This run uses the IHP SG13G2 PDK with a modified .lib file. The gates' delay, capacitance and power values were changed, so the results differ from those of the original IHP SG13G2. The other PDK files (.lef, .gds, wire RC) are unchanged.

### config.mk
export PLATFORM = ihp-sg13g2
export DESIGN_NAME = sep_conv_stream
export DESIGN_NICKNAME = d
export VERILOG_FILES = /design/src/rtl/sep_conv_stream.sv
export SDC_FILE = /design/constraint.sdc
export NUM_CORES = 2
export LEC_CHECK = 0
export BUFFER_PORTS_ARGS = -buffer_cell sg13g2_buf_4
export CORE_ASPECT_RATIO = 1.75
export CORE_MARGIN = 20
export CORE_UTILIZATION = 70
export CTS_BUF_LIST = sg13g2_buf_4
export CTS_CLUSTER_DIAMETER = 100
export CTS_CLUSTER_SIZE = 5
export DETAILED_ROUTE_END_ITERATION = 16
export GPL_ROUTABILITY_DRIVEN = 0
export LIB_FILES = /design/modified/sg13g2_stdcell_typ_1p20V_25C.lib
export PLACE_DENSITY = 0.83
export REMOVE_ABC_BUFFERS = 1
export SLEW_MARGIN = 20
export SYNTH_ARGS = -nofsm -noshare
export SYNTH_HDL_FRONTEND = slang
export SYNTH_SLANG_ARGS = --single-unit
### constraint.sdc
create_clock -name clk -period 23.5 [get_ports clk]
set_clock_uncertainty 0.1 [all_clocks]
set_input_delay 2.35 -clock clk [delete_from_list [all_inputs] [get_ports clk]]
set_output_delay 2.35 -clock clk [all_outputs]
set_load 0.03 [all_outputs]
### src/rtl/sep_conv_stream.sv
// Separable 2-D convolution engine: streams 1xK/Kx1 filters and an IMGxIMG
// image, then drains (IMG-K+1)^2 saturated results over a valid/ready port.
module sep_conv_stream #(
  parameter int IMG = 8,
  parameter int K   = 5,
  parameter int DW  = 4,
  parameter int OW  = 16
) (
  input  logic                 clk,
  input  logic                 rst,
  input  logic                 filter_valid,
  input  logic                 image_valid,
  input  logic signed [DW-1:0] in_data,
  output logic                 in_ready,
  output logic                 out_valid,
  input  logic                 out_ready,
  output logic signed [OW-1:0] out_data,
  output logic                 out_sat
);

  localparam int M   = IMG - K + 1;
  localparam int NP  = IMG * IMG;
  localparam int NR  = M * M;
  localparam int PCW = $clog2(NP + 1);
  localparam int TCW = $clog2(2 * K + 1);
  localparam int PAW = (NP > 1) ? $clog2(NP) : 1;
  localparam int MCW = $clog2(M + 1);
  localparam int OCW = $clog2(NR + 1);
  localparam int PW0 = 3 * DW + 2 * $clog2(K) + 2;
  localparam int PW  = (PW0 > OW + 1) ? PW0 : OW + 1;

  localparam logic signed [PW-1:0] MAXV =
    PW'((longint'(1) << (OW - 1)) - 1);
  localparam logic signed [PW-1:0] MINV = ~MAXV;

  typedef enum logic [1:0] {
    LOAD,
    CALC,
    DRAIN
  } state_e;

  state_e state_q, state_d;

  logic signed [DW-1:0] f1_q  [K];
  logic signed [DW-1:0] f2_q  [K];
  logic signed [DW-1:0] img_q [NP];

  logic [TCW-1:0] tap_q;
  logic [PCW-1:0] pix_q;
  logic [MCW-1:0] r_q, c_q;
  logic [OCW-1:0] cnt_q;

  logic signed [PW-1:0] acc, row;
  logic [PAW-1:0]       idx;
  logic signed [OW-1:0] res_clip;
  logic                 res_sat;

  logic tap_beat, pix_beat, last_pix;
  logic xfer, last_out, present;

  // A beat with both valids high is a filter beat.
  assign tap_beat = in_ready && filter_valid;
  assign pix_beat = in_ready && image_valid && !filter_valid;
  assign last_pix = pix_beat && (pix_q == PCW'(NP - 1));
  assign xfer     = out_valid && out_ready;
  assign last_out = xfer && (cnt_q == OCW'(NR - 1));
  assign present  = (state_q == CALC) || (xfer && !last_out);

  always_ff @(posedge clk or posedge rst) begin
    if (rst) state_q <= LOAD;
    else     state_q <= state_d;
  end

  always_comb begin
    state_d = state_q;
    unique case (state_q)
      LOAD:    if (last_pix) state_d = CALC;
      CALC:    state_d = DRAIN;
      DRAIN:   if (last_out) state_d = LOAD;
      default: state_d = LOAD;
    endcase
  end

  always_comb begin
    in_ready = 1'b0;
    if (state_q == LOAD) in_ready = 1'b1;
  end

  // Full-precision result for the window at (r_q, c_q).
  always_comb begin
    acc = '0;
    row = '0;
    idx = '0;
    for (int j = 0; j < K; j++) begin
      row = '0;
      for (int i = 0; i < K; i++) begin
        idx = PAW'((int'(r_q) + j) * IMG + int'(c_q) + i);
        row = row + PW'(f1_q[i]) * PW'(img_q[idx]);
      end
      acc = acc + PW'(f2_q[j]) * row;
    end
  end

  always_comb begin
    res_sat  = 1'b0;
    res_clip = OW'(acc);
    if (acc > MAXV) begin
      res_clip = OW'(MAXV);
      res_sat  = 1'b1;
    end else if (acc < MINV) begin
      res_clip = OW'(MINV);
      res_sat  = 1'b1;
    end
  end

  always_ff @(posedge clk or posedge rst) begin
    if (rst) begin
      for (int i = 0; i < K; i++) begin
        f1_q[i] <= '0;
        f2_q[i] <= '0;
      end
      for (int p = 0; p < NP; p++) img_q[p] <= '0;
      tap_q     <= '0;
      pix_q     <= '0;
      r_q       <= '0;
      c_q       <= '0;
      cnt_q     <= '0;
      out_valid <= 1'b0;
      out_data  <= '0;
      out_sat   <= 1'b0;
    end else begin
      if (tap_beat) begin
        if (tap_q == TCW'(2 * K)) begin
          f1_q[0] <= in_data;
          tap_q   <= TCW'(1);
        end else begin
          for (int i = 0; i < K; i++) begin
            if (tap_q == TCW'(i))     f1_q[i] <= in_data;
            if (tap_q == TCW'(K + i)) f2_q[i] <= in_data;
          end
          tap_q <= tap_q + 1'b1;
        end
      end
      if (pix_beat) begin
        for (int p = 0; p < NP; p++) begin
          if (pix_q == PCW'(p)) img_q[p] <= in_data;
        end
        pix_q <= pix_q + 1'b1;
      end
      // r_q/c_q always point one ahead of the presented result.
      if (present) begin
        out_valid <= 1'b1;
        out_data  <= res_clip;
        out_sat   <= res_sat;
        if (state_q == DRAIN) cnt_q <= cnt_q + 1'b1;
        if (c_q == MCW'(M - 1)) begin
          c_q <= '0;
          r_q <= r_q + 1'b1;
        end else begin
          c_q <= c_q + 1'b1;
        end
      end
      if (last_out) begin
        out_valid <= 1'b0;
        pix_q     <= '0;
        r_q       <= '0;
        c_q       <= '0;
        cnt_q     <= '0;
      end
    end
  end

endmodule
### ihp-sg13g2_excerpts/config.mk
# From ihp-sg13g2/config.mk (excerpt)
# The design's config.mk overrides what is set with ?=.
export DONT_USE_CELLS += \
sg13g2_lgcp_1 \
sg13g2_sighold \
sg13g2_slgcp_1 \
sg13g2_dfrbp_2
export IO_PLACER_V ?= Metal2
export IO_PLACER_H ?= Metal3
export CORE_MARGIN ?= 17.5
export PLACE_DENSITY ?= 0.65
export MIN_ROUTING_LAYER    ?= Metal2
export MAX_ROUTING_LAYER    ?= Metal5
### ihp-sg13g2_excerpts/tech.lef
# From ihp-sg13g2/lef/sg13g2_tech.lef (excerpt)
LAYER Metal1
  TYPE ROUTING ;
  DIRECTION HORIZONTAL ;
  PITCH 0.42 ;
  WIDTH 0.16 ;
END Metal1
LAYER Metal2
  TYPE ROUTING ;
  DIRECTION VERTICAL ;
  PITCH 0.48 ;
  WIDTH 0.20 ;
END Metal2
LAYER Metal3
  TYPE ROUTING ;
  DIRECTION HORIZONTAL ;
  PITCH 0.42 ;
  WIDTH 0.20 ;
END Metal3
LAYER Metal4
  TYPE ROUTING ;
  DIRECTION VERTICAL ;
  PITCH 0.48 ;
  WIDTH 0.20 ;
END Metal4
LAYER Metal5
  TYPE ROUTING ;
  DIRECTION HORIZONTAL ;
  PITCH 0.42 ;
  WIDTH 0.20 ;
END Metal5
# From ihp-sg13g2/lef/sg13g2_stdcell.lef (excerpt)
SITE CoreSite
  CLASS CORE ;
  SIZE 0.48 BY 3.78 ;
END CoreSite
### ihp-sg13g2_excerpts/setRC.tcl
# From ihp-sg13g2/setRC.tcl (excerpt)
# kohm/um and pF/um, for estimates until the routed wires are extracted.
set_layer_rc -layer Metal2 -resistance 2.53519E-03 -capacitance 1.69121E-04
set_layer_rc -layer Metal3 -resistance 1.54329E-03 -capacitance 1.82832E-04
set_layer_rc -layer Metal4 -resistance 6.31424E-04 -capacitance 1.66454E-04
set_layer_rc -layer Metal5 -resistance 6.84051E-04 -capacitance 8.57431E-05
set_wire_rc -signal -resistance 2.07259E-03 -capacitance 1.73072E-04
set_wire_rc -clock -resistance 2.48603E-03 -capacitance 1.44812E-04
### ihp-sg13g2_excerpts/modified/cells.lib
/* Modified .lib (not the original IHP SG13G2 values) */
/* An excerpt, not the whole library; the values are the modified ones that the flow read. Cells:
   for some kinds of gate, the type with the most total area after synthesis. It also covers part of
   the worst setup path after layout. Delay tables are given for some arcs of that path, cut to the
   rows and columns near its slews and loads. Of an arc's conditions, only those that set its delay
   on the path are kept. The other tables are samples, cut to their first index points. Other cells,
   attributes and tables are omitted. */
/* /design/modified/sg13g2_stdcell_typ_1p20V_25C.lib (modified) */
library (sg13g2_stdcell_typ_1p20V_25C) {
  delay_model : table_lookup;
  capacitive_load_unit (1,pf);
  leakage_power_unit : "1pW";
  time_unit : "1ns";
  voltage_unit : "1V";
  nom_voltage : 1.2;
  power_lut_template (POWER_7x7ds1) {
    variable_1 : input_transition_time;
    variable_2 : total_output_net_capacitance;
  }
  lu_table_template (TIMING_DELAY_7x7ds1) {
    variable_1 : input_net_transition;
    variable_2 : total_output_net_capacitance;
  }
  power_lut_template (passive_POWER_7x1ds1) {
    variable_1 : input_transition_time;
  }
  cell (sg13g2_a21oi_1) {
    area : 9.072;
    cell_leakage_power : 70.9757;
    pin (Y) {
      direction : "output";
      function : "!((A1*A2)+B1)";
      max_capacitance : 0.3;
    }
    pin (A1) {
      direction : "input";
      capacitance : 0.00289336;
    }
    pin (A2) {
      direction : "input";
      capacitance : 0.00292751;
    }
    pin (B1) {
      direction : "input";
      capacitance : 0.00276316;
    }
  }
  cell (sg13g2_a22oi_1) {
    area : 10.8486;
    pin (Y) {
      direction : "output";
      function : "!((A1*A2)+(B1*B2))";
      max_capacitance : 0.3;
      timing () {
        related_pin : "B2";
        timing_sense : negative_unate;
        timing_type : combinational;
        when : "(A1 * !A2)";
        cell_fall (TIMING_DELAY_7x7ds1) {
          index_1 ("1.263, 2.5074");
          index_2 ("0.0648, 0.108, 0.18");
          values ( \
            "0.927501, 1.22555, 1.64824", \
            "1.25102, 1.64589, 2.17996" \
          );
        }
      }
    }
    pin (A1) {
      direction : "input";
      capacitance : 0.00297947;
    }
    pin (A2) {
      direction : "input";
      capacitance : 0.00297186;
    }
    pin (B1) {
      direction : "input";
      capacitance : 0.00291636;
    }
    pin (B2) {
      direction : "input";
      capacitance : 0.00289477;
    }
  }
  cell (sg13g2_and2_1) {
    area : 9.072;
    cell_leakage_power : 114.216;
    pin (X) {
      direction : "output";
      function : "(A*B)";
      max_capacitance : 0.3;
      timing () {
        related_pin : "B";
        timing_sense : positive_unate;
        timing_type : combinational;
        cell_fall (TIMING_DELAY_7x7ds1) {
          index_1 ("0.6408, 1.263, 2.5074");
          index_2 ("0.001, 0.0234");
          values ( \
            "0.211942, 0.285276", \
            "0.271684, 0.356984", \
            "0.345462, 0.449639" \
          );
        }
      }
    }
    pin (A) {
      direction : "input";
      capacitance : 0.00216118;
    }
    pin (B) {
      direction : "input";
      capacitance : 0.0021557;
    }
  }
  cell (sg13g2_buf_1) {
    area : 7.2576;
    cell_leakage_power : 81.6346;
    pin (X) {
      direction : "output";
      function : "A";
      max_capacitance : 0.3;
      timing () {
        related_pin : "A";
        timing_sense : positive_unate;
        timing_type : combinational;
        cell_rise (TIMING_DELAY_7x7ds1) {
          index_1 ("0.0966, 0.174, 0.3294");
          index_2 ("0.001, 0.0234, 0.039, 0.0648, 0.108, 0.18");
          values ( \
            "0.0821446, 0.147736, 0.190946, 0.262043, 0.381174, 0.579324", \
            "0.10275, 0.169071, 0.2122, 0.283416, 0.402387, 0.600838", \
            "0.131579, 0.200677, 0.243724, 0.314619, 0.433451, 0.631709" \
          );
        }
      }
    }
    pin (A) {
      direction : "input";
      capacitance : 0.00194652;
    }
  }
  cell (sg13g2_dfrbpq_1) {
    area : 48.9888;
    cell_leakage_power : 449.254;
    pin (Q) {
      direction : "output";
      function : "IQ";
      max_capacitance : 0.3;
      timing () {
        related_pin : "CLK";
        timing_sense : non_unate;
        timing_type : rising_edge;
        cell_rise (TIMING_DELAY_7x7ds1) {
          index_1 ("0.0186, 0.0966");
          index_2 ("0.039, 0.0648, 0.108");
          values ( \
            "0.225141, 0.286231, 0.387841", \
            "0.257664, 0.318449, 0.420127" \
          );
        }
      }
    }
    pin (CLK) {
      direction : "input";
      capacitance : 0.0026312;
      internal_power () {
        rise_power (passive_POWER_7x1ds1) {
          index_1 ("0.0186, 0.0966, 0.174");
          values ( \
            "0.0121515, 0.0117266, 0.0117556" \
          );
        }
      }
    }
    pin (D) {
      direction : "input";
      capacitance : 0.00134864;
    }
    pin (RESET_B) {
      direction : "input";
      capacitance : 0.00483233;
    }
    ff (IQ,IQN) {
      clear : "RESET_B'";
      clocked_on : "CLK";
      next_state : "D";
    }
  }
  cell (sg13g2_inv_1) {
    area : 5.4432;
    cell_leakage_power : 52.2927;
    pin (Y) {
      direction : "output";
      function : "!(A)";
      max_capacitance : 0.3;
    }
    pin (A) {
      direction : "input";
      capacitance : 0.0026954;
    }
  }
  cell (sg13g2_inv_4) {
    area : 10.8864;
    pin (Y) {
      direction : "output";
      function : "!(A)";
      max_capacitance : 1.2;
      timing () {
        related_pin : "A";
        timing_sense : negative_unate;
        timing_type : combinational;
        cell_fall (TIMING_DELAY_7x7ds1) {
          index_1 ("0.174, 0.3294, 0.6408");
          index_2 ("0.001, 0.0936");
          values ( \
            "0.0475213, 0.180436", \
            "0.0593272, 0.240921", \
            "0.0753164, 0.330062" \
          );
        }
      }
    }
    pin (A) {
      direction : "input";
      capacitance : 0.0105478;
    }
  }
  cell (sg13g2_mux2_1) {
    area : 18.144;
    cell_leakage_power : 177.364;
    pin (X) {
      direction : "output";
      function : "(!S*A0)+(S*A1)";
      max_capacitance : 0.3;
      timing () {
        related_pin : "A0";
        timing_sense : positive_unate;
        timing_type : combinational;
        cell_rise (TIMING_DELAY_7x7ds1) {
          index_1 ("0.0186, 0.0966, 0.174");
          index_2 ("0.001, 0.0234");
          values ( \
            "0.0855388, 0.162", \
            "0.12399, 0.200812", \
            "0.150155, 0.227944" \
          );
        }
      }
      internal_power () {
        related_pin : "S";
        rise_power (POWER_7x7ds1) {
          index_1 ("0.0186, 0.0966");
          index_2 ("0.001, 0.0234, 0.039");
          values ( \
            "0.008986, 0.0093628, 0.00939002", \
            "0.00889558, 0.00925326, 0.00931108" \
          );
        }
      }
    }
    pin (A0) {
      direction : "input";
      capacitance : 0.00294738;
    }
    pin (A1) {
      direction : "input";
      capacitance : 0.00305769;
    }
    pin (S) {
      direction : "input";
      capacitance : 0.00535333;
    }
  }
  cell (sg13g2_nand2_1) {
    area : 7.2576;
    cell_leakage_power : 35.7481;
    pin (Y) {
      direction : "output";
      function : "!(A*B)";
      max_capacitance : 0.3;
      timing () {
        related_pin : "B";
        timing_sense : negative_unate;
        timing_type : combinational;
        cell_rise (TIMING_DELAY_7x7ds1) {
          index_1 ("0.3294, 0.6408");
          index_2 ("0.001, 0.0234");
          values ( \
            "0.100022, 0.264598", \
            "0.126445, 0.358718" \
          );
        }
      }
    }
    pin (A) {
      direction : "input";
      capacitance : 0.00294365;
    }
    pin (B) {
      direction : "input";
      capacitance : 0.00303768;
    }
  }
  cell (sg13g2_nor2_1) {
    area : 7.2576;
    cell_leakage_power : 61.3634;
    pin (Y) {
      direction : "output";
      function : "!(A+B)";
      max_capacitance : 0.3;
      timing () {
        related_pin : "B";
        timing_sense : negative_unate;
        timing_type : combinational;
        cell_fall (TIMING_DELAY_7x7ds1) {
          index_1 ("0.0966, 0.174, 0.3294");
          index_2 ("0.001, 0.0234");
          values ( \
            "0.0423326, 0.117385", \
            "0.0534527, 0.151074", \
            "0.0674918, 0.201448" \
          );
        }
      }
    }
    pin (A) {
      direction : "input";
      capacitance : 0.00319271;
    }
    pin (B) {
      direction : "input";
      capacitance : 0.00306501;
    }
  }
  cell (sg13g2_o21ai_1) {
    area : 9.072;
    cell_leakage_power : 91.1808;
    pin (Y) {
      direction : "output";
      function : "!((A1+A2)*B1)";
      max_capacitance : 0.3;
      timing () {
        related_pin : "A2";
        timing_sense : negative_unate;
        timing_type : combinational;
        cell_fall (TIMING_DELAY_7x7ds1) {
          index_1 ("0.174, 0.3294, 0.6408");
          index_2 ("0.001, 0.0234");
          values ( \
            "0.0820457, 0.215441", \
            "0.098429, 0.266188", \
            "0.115436, 0.34273" \
          );
        }
      }
    }
    pin (A1) {
      direction : "input";
      capacitance : 0.00377614;
    }
    pin (A2) {
      direction : "input";
      capacitance : 0.00374147;
    }
    pin (B1) {
      direction : "input";
      capacitance : 0.00359479;
    }
  }
  cell (sg13g2_or2_1) {
    area : 9.072;
    cell_leakage_power : 63.1923;
    pin (X) {
      direction : "output";
      function : "(A+B)";
      max_capacitance : 0.3;
      timing () {
        related_pin : "A";
        timing_sense : positive_unate;
        timing_type : combinational;
        cell_rise (TIMING_DELAY_7x7ds1) {
          index_1 ("0.0186, 0.0966, 0.174");
          index_2 ("0.001, 0.0234");
          values ( \
            "0.0766587, 0.166384", \
            "0.127201, 0.217638", \
            "0.159796, 0.251415" \
          );
        }
      }
    }
    pin (A) {
      direction : "input";
      capacitance : 0.00224656;
    }
    pin (B) {
      direction : "input";
      capacitance : 0.00209038;
    }
  }
  cell (sg13g2_tielo) {
    area : 7.2576;
    cell_leakage_power : 48.0138;
    pin (L_LO) {
      direction : "output";
      function : "0";
    }
  }
  cell (sg13g2_xnor2_1) {
    area : 14.5152;
    cell_leakage_power : 107.122;
    pin (Y) {
      direction : "output";
      function : "!(A^B)";
      max_capacitance : 0.3;
      timing () {
        related_pin : "A";
        timing_sense : non_unate;
        timing_type : combinational;
        cell_rise (TIMING_DELAY_7x7ds1) {
          index_1 ("0.174, 0.3294");
          index_2 ("0.001, 0.0234, 0.039");
          values ( \
            "0.12678, 0.31535, 0.431927", \
            "0.156006, 0.378255, 0.502321" \
          );
        }
      }
      internal_power () {
        related_pin : "B";
        rise_power (POWER_7x7ds1) {
          index_1 ("0.0186, 0.0966");
          index_2 ("0.001, 0.0234");
          values ( \
            "0.00604554, 0.00602042", \
            "0.00578928, 0.00590909" \
          );
        }
      }
    }
    pin (A) {
      direction : "input";
      capacitance : 0.00657749;
    }
    pin (B) {
      direction : "input";
      capacitance : 0.00595332;
    }
  }
}
The following results are with the modified .lib, not the original.
# Use of the excerpt's cells after synthesis

Instances and area:

| cell             | count | total area (µm²) |
|---|---|---|
| dfrbpq_1         | 336   | 16460.2 |
| mux2_1           | 825   | 14968.8 |
| xnor2_1          | 981   | 14239.4 |
| buf_1            | 1726  | 12526.6 |
| nand2_1          | 1186  | 8607.5 |
| o21ai_1          | 907   | 8228.3 |
| nor2_1           | 921   | 6684.2 |
| a21oi_1          | 709   | 6432.0 |
| a22oi_1          | 360   | 3905.5 |
| and2_1           | 333   | 3021.0 |
| inv_1            | 310   | 1687.4 |
| or2_1            | 175   | 1587.6 |
| inv_4            | 1     | 10.9 |
| tielo            | 1     | 7.3 |
| other types (29) | 3677  | 51926.3 |
| all cells        | 12448 | 150293.1 |

# Worst setup path after layout, arc by arc

Loads are pin plus wire capacitance. Wire resistance can move a delay away from a plain table lookup.

Path kind: reg-to-reg
Clock arrival at the launching flip-flop: 0.5743 ns

Arc by arc:

| cell            | timing arc | edges        | input wire delay (ns) | input transition (ns) | fanout | load capacitance (pF) | arc delay (ns) | arrival at the output (ns) |
|---|---|---|---|---|---|---|---|---|
| dfrbpq_1        | CLK to Q   | rise to rise | 0.0000                | 0.0559                | 5      | 0.0479                | 0.2562         | 0.8305 |
| buf_1           | A to X     | rise to rise | 0.0087                | 0.1704                | 8      | 0.0749                | 0.3012         | 1.1404 |
| buf_1           | A to X     | rise to rise | 0.0017                | 0.3064                | 7      | 0.0354                | 0.2280         | 1.3701 |
| nand2_1         | B to Y     | rise to fall | 0.0021                | 0.1494                | 4      | 0.0921                | 0.5519         | 1.9240 |
| nand2_1         | B to Y     | fall to rise | 0.0047                | 0.6214                | 2      | 0.0146                | 0.2627         | 2.1915 |
| xnor2_1         | B to Y     | rise to rise | 0.0005                | 0.2153                | 8      | 0.1329                | 1.1476         | 3.3396 |
| a22oi_1         | B2 to Y    | rise to fall | 0.0107                | 1.4066                | 6      | 0.1218                | 1.3437         | 4.6940 |
| and2_1          | B to X     | fall to fall | 0.0285                | 1.0999                | 2      | 0.0141                | 0.3030         | 5.0255 |
| xnor2_1         | B to Y     | fall to rise | 0.0016                | 0.0797                | 4      | 0.0305                | 0.3171         | 5.3442 |
| xnor2_1         | B to Y     | rise to rise | 0.0041                | 0.3730                | 2      | 0.0083                | 0.2394         | 5.5877 |
| nor2_1          | B to Y     | rise to fall | 0.0004                | 0.1884                | 1      | 0.0034                | 0.0656         | 5.6537 |
| a221oi_1        | B2 to Y    | fall to rise | 0.0002                | 0.0652                | 7      | 0.0423                | 0.5756         | 6.2295 |
| [20 not listed] | --         | --           | --                    | --                    | --     | --                    | --             | -- |
| xnor2_1         | A to Y     | rise to rise | 0.0013                | 0.3233                | 4      | 0.0218                | 0.3580         | 11.8235 |
| xnor2_1         | A to Y     | rise to rise | 0.0028                | 0.3016                | 3      | 0.0189                | 0.3227         | 12.1490 |
| xnor2_1         | A to Y     | rise to rise | 0.0007                | 0.2652                | 2      | 0.0127                | 0.2529         | 12.4026 |
| xnor2_1         | A to Y     | rise to rise | 0.0004                | 0.1954                | 3      | 0.0261                | 0.3435         | 12.7466 |
| inv_4           | A to Y     | rise to fall | 0.0008                | 0.3125                | 3      | 0.0160                | 0.0864         | 12.8338 |
| o21ai_1         | A2 to Y    | fall to rise | 0.0003                | 0.0669                | 2      | 0.0112                | 0.1639         | 12.9980 |
| a21oi_1         | A2 to Y    | rise to fall | 0.0003                | 0.1576                | 1      | 0.0054                | 0.1297         | 13.1280 |
| a221oi_1        | B2 to Y    | fall to rise | 0.0005                | 0.1367                | 4      | 0.0253                | 0.4321         | 13.5606 |
| o21ai_1         | A2 to Y    | rise to fall | 0.0037                | 0.4356                | 3      | 0.0188                | 0.2520         | 13.8163 |
| o21ai_1         | A2 to Y    | fall to rise | 0.0025                | 0.1980                | 1      | 0.0067                | 0.1739         | 13.9926 |
| xnor2_1         | B to Y     | rise to rise | 0.0005                | 0.1341                | 1      | 0.0074                | 0.1667         | 14.1598 |
| a21oi_2         | A2 to Y    | rise to fall | 0.0006                | 0.1416                | 1      | 0.0021                | 0.0967         | 14.2571 |

Data arrival time: 14.2572 ns
Data required time: 23.8502 ns
Setup slack: 9.5931 ns

The following results are with the modified .lib, not the original.
==> metrics.log <==
[metrics] final clock period utilization by the worst path: 0.592
[metrics] run status: finished with violations
[metrics] Yosys reg bits: 336
[metrics] maximum clock path buffer count: 3
[metrics] # Max-Cap Violations: 0
[metrics] Yosys top cell area share: 0.110
[metrics] final hold violation count: 0
[metrics] H-tree levels: 4
[metrics] Die Ht: approximately 650 µm
[metrics] antenna-violating nets left: 0
[metrics] CTS hold repair buffers: 0
[metrics] violated checks: DRC, fanout limit
[metrics] clock tree root driver cell: sg13g2_buf_4
[metrics] shortest clock period the worst path allows after layout: 13,910 ps
[metrics] clock transition time at the flip-flop clock pins of the worst setup and hold paths: roughly 60 ps
[metrics] required time reported for the critical path endpoint: 23,850 ps
[metrics] kind of launch point of the worst setup path: flip-flop
[metrics] Post-Synthesis Cell Area: ~150,000 µm²
[metrics] Synth Instances: ~12,000
[metrics] Synth area leaders: sg13g2_dfrbpq_1, sg13g2_mux2_1, sg13g2_xnor2_1, sg13g2_buf_1, sg13g2_mux4_1
[metrics] slowest library cell on the worst path: sg13g2_a22oi_1
[metrics] Primary FF master, synth: sg13g2_dfrbpq_1
[metrics] standard cell core area: 213,000 µm²
[metrics] well-tap cell count: 0
[metrics] multiplexer fraction of the synthesized cell area: 0.169
[metrics] number of buffers added on ports: 26
[metrics] number of buffers inserted during clock tree synthesis: 86
[metrics] max-slew violations: 0
[metrics] die width: about 390 µm
[metrics] overall overflow remaining after global route: 0
[metrics] number of global-route vias before repair: between 80,000 and 90,000
[metrics] worst max-slew margin expressed relative to the limit: 0.423
[metrics] Global Route Usage Sum: 0.236
[metrics] fraction of layout cells with a size suffix above 1: 0.0157
[metrics] count leader, synth: sg13g2_buf_1
[metrics] number of antenna violations at the first check in global routing: 0
[metrics] summed negative setup slack over all endpoints: 0 ps
[metrics] global-route wire length before repair: between 600 and 700 mm
[metrics] syn avg cell area: around 12 µm²
[metrics] Antenna diodes: 0
[metrics] pin count of the biggest net entering global routing: 17
[metrics] DRC violation count after routing: 11
[metrics] combinational family with the most area after synthesis: simple AND/OR/NAND/NOR gates
[metrics] drt wl/cell: 43.7 µm
[metrics] simple-gate share of the synthesized area: 0.269
[metrics] final WL: 490 mm
[metrics] compound-cell area share of the yosys netlist: 0.175
[metrics] Worst Path Arrival: ~14,000 ps
[metrics] later-pin clock latency in the skew report: approximately 610 ps
[metrics] pin slew with the least headroom to its limit: 1450 ps
[metrics] Synth warnings: 1
[metrics] clock sinks: 336
[metrics] highest clock rate: 0.0719 GHz
[metrics] number of vias per cell: just under 9
[metrics] TritonCTS clock tree: built
[metrics] worst hold path class: reg -> reg
[metrics] iteration count of the initial detailed-routing pass: 17
[metrics] most common cell type on the critical path: sg13g2_xnor2_1
[metrics] starting DRC count in detailed routing: 16,100
[metrics] filler cell count: 11,300
[metrics] largest fanout on the critical path: 8
[metrics] number of max-fanout violations in the final report: 1
[metrics] post-cts repair resize count: 0
[metrics] Core Rows: between 150 and 200
[metrics] Syn-to-layout area delta: -8.24%
[metrics] initial core utilization: 0.706
[metrics] xor/xnor share of the synthesized area: 0.133
[metrics] RSZ-0062 raised after global routing: false
[metrics] dominant delay contributor by cell family on the critical path: XOR/XNOR gates
[metrics] number of top-level pins: 28
[metrics] sequential area share after synthesis: 0.110
[metrics] die area: ~250,000 µm²
[metrics] buffers inserted during post-CTS setup optimization: 0
[metrics] distinct cell type count of the synthesized netlist: 43
[metrics] cell types with the highest counts after synthesis: sg13g2_buf_1, sg13g2_nand2_1, sg13g2_xnor2_1, sg13g2_nor2_1, sg13g2_o21ai_1
[metrics] cell type with the largest total area after synthesis: sg13g2_dfrbpq_1
[metrics] number of buffer and inverter stages on the critical path: 5
[metrics] total number of vias: between 90,000 and 100k
[metrics] endpoints failing setup: 0
[metrics] sum of net half-perimeters after detailed placement: around 420 mm
[metrics] startpoint-to-endpoint class of the critical path: reg -> reg
[metrics] endpoint class of the critical path: flip-flop
[metrics] peak per-stage delay on the critical path: between 1000 and 1500 ps
[metrics] nets: between 10,000 and 15,000
state kept, by name, summed over array words and instances (netlist names):
register and cells:
f1_q 20, out_data 15, pix_q 7, r_q 3, c_q 3, cnt_q 5
out_valid 1, f2_q 20, state_q 2, tap_q 4, img_q 256
layout by cell type (no fill, tap or decap), types with 360 or more instances in the layout:
| master | count |
|---|---|
| sg13g2_o21ai_1 | 907 |
| sg13g2_a22oi_1 | 360 |
| sg13g2_nand3_1 | 456 |
| sg13g2_nor2_1 | 921 |
| sg13g2_mux2_1 | 825 |
| sg13g2_xor2_1 | 395 |
| sg13g2_buf_1 | 812 |
| sg13g2_a21oi_1 | 709 |
| sg13g2_nand2_1 | 1186 |
| sg13g2_xnor2_1 | 981 |
kinds of logic (layout without fill, tap and decap cells):
kind of cell,after synthesis,after routing
compound gates,2547,2547
xor+xnor,1376,1376
buf+inv,2496,1256
flops,336,336
mux,1097,1097
other cells,1,1
simple gates,4595,4595
through the flow:
| step | std cells | setup slack (ps) | instance area, µm² | hold slack, ps | utilization |
|---|---|---|---|---|---|
| detailed placement | 11100 | 10350 | 136000 | 145 | 0.641 |
| finish | 11200 | 9590 | 138000 | 152 | 0.648 |
| global placement | 11100 | 10750 | 136000 | 146 | 0.641 |
| floorplan | 10300 | 4160 | 130000 | 136 | - |
| global route | 11200 | 9110 | 138000 | 174 | 0.648 |
| CTS | 11200 | 10300 | 138000 | 155 | 0.648 |
per-layer routing:
metal | GRT usage | routed length, µm
Metal2 | 0.540 | 183000
Metal3 | 0.243 | 142000
Metal5 | 0.000913 | 10900
Metal4 | 0.213 | 154000
final timing paths:
kind	from	cells past startpoint	endpoint	slack, ps
min in group asynchronous	rst	3	img_q[58]	2190
worst max-delay path	c_q[2]	43	out_data[13]	9590
max in group asynchronous	rst	8	f2_q[7]	19700
worst min-delay path	cnt_q[4]	1	cnt_q[4]	150
worst min register to register	cnt_q[4]	1	cnt_q[4]	150
worst max register to register	c_q[2]	43	out_data[13]	9590
area by class of cell:
class / instances / area [µm²] / share of cell area
clock buffer: 97 / 1410 / 0.0102
clock inverter: 5 / 36.3 / 0.000263
inverter: 316 / 1750 / 0.0127
multi-input combinational: 9615 / 112000 / 0.812
sequential: 336 / 16500 / 0.119
tie: 1 / 7.26 / 0.0000526
timing repair buffer: 838 / 6270 / 0.0455
Power is left out: the tool's default activity adds up to more than one toggle a clock period on the data nets, which glitch-free logic cannot reach.
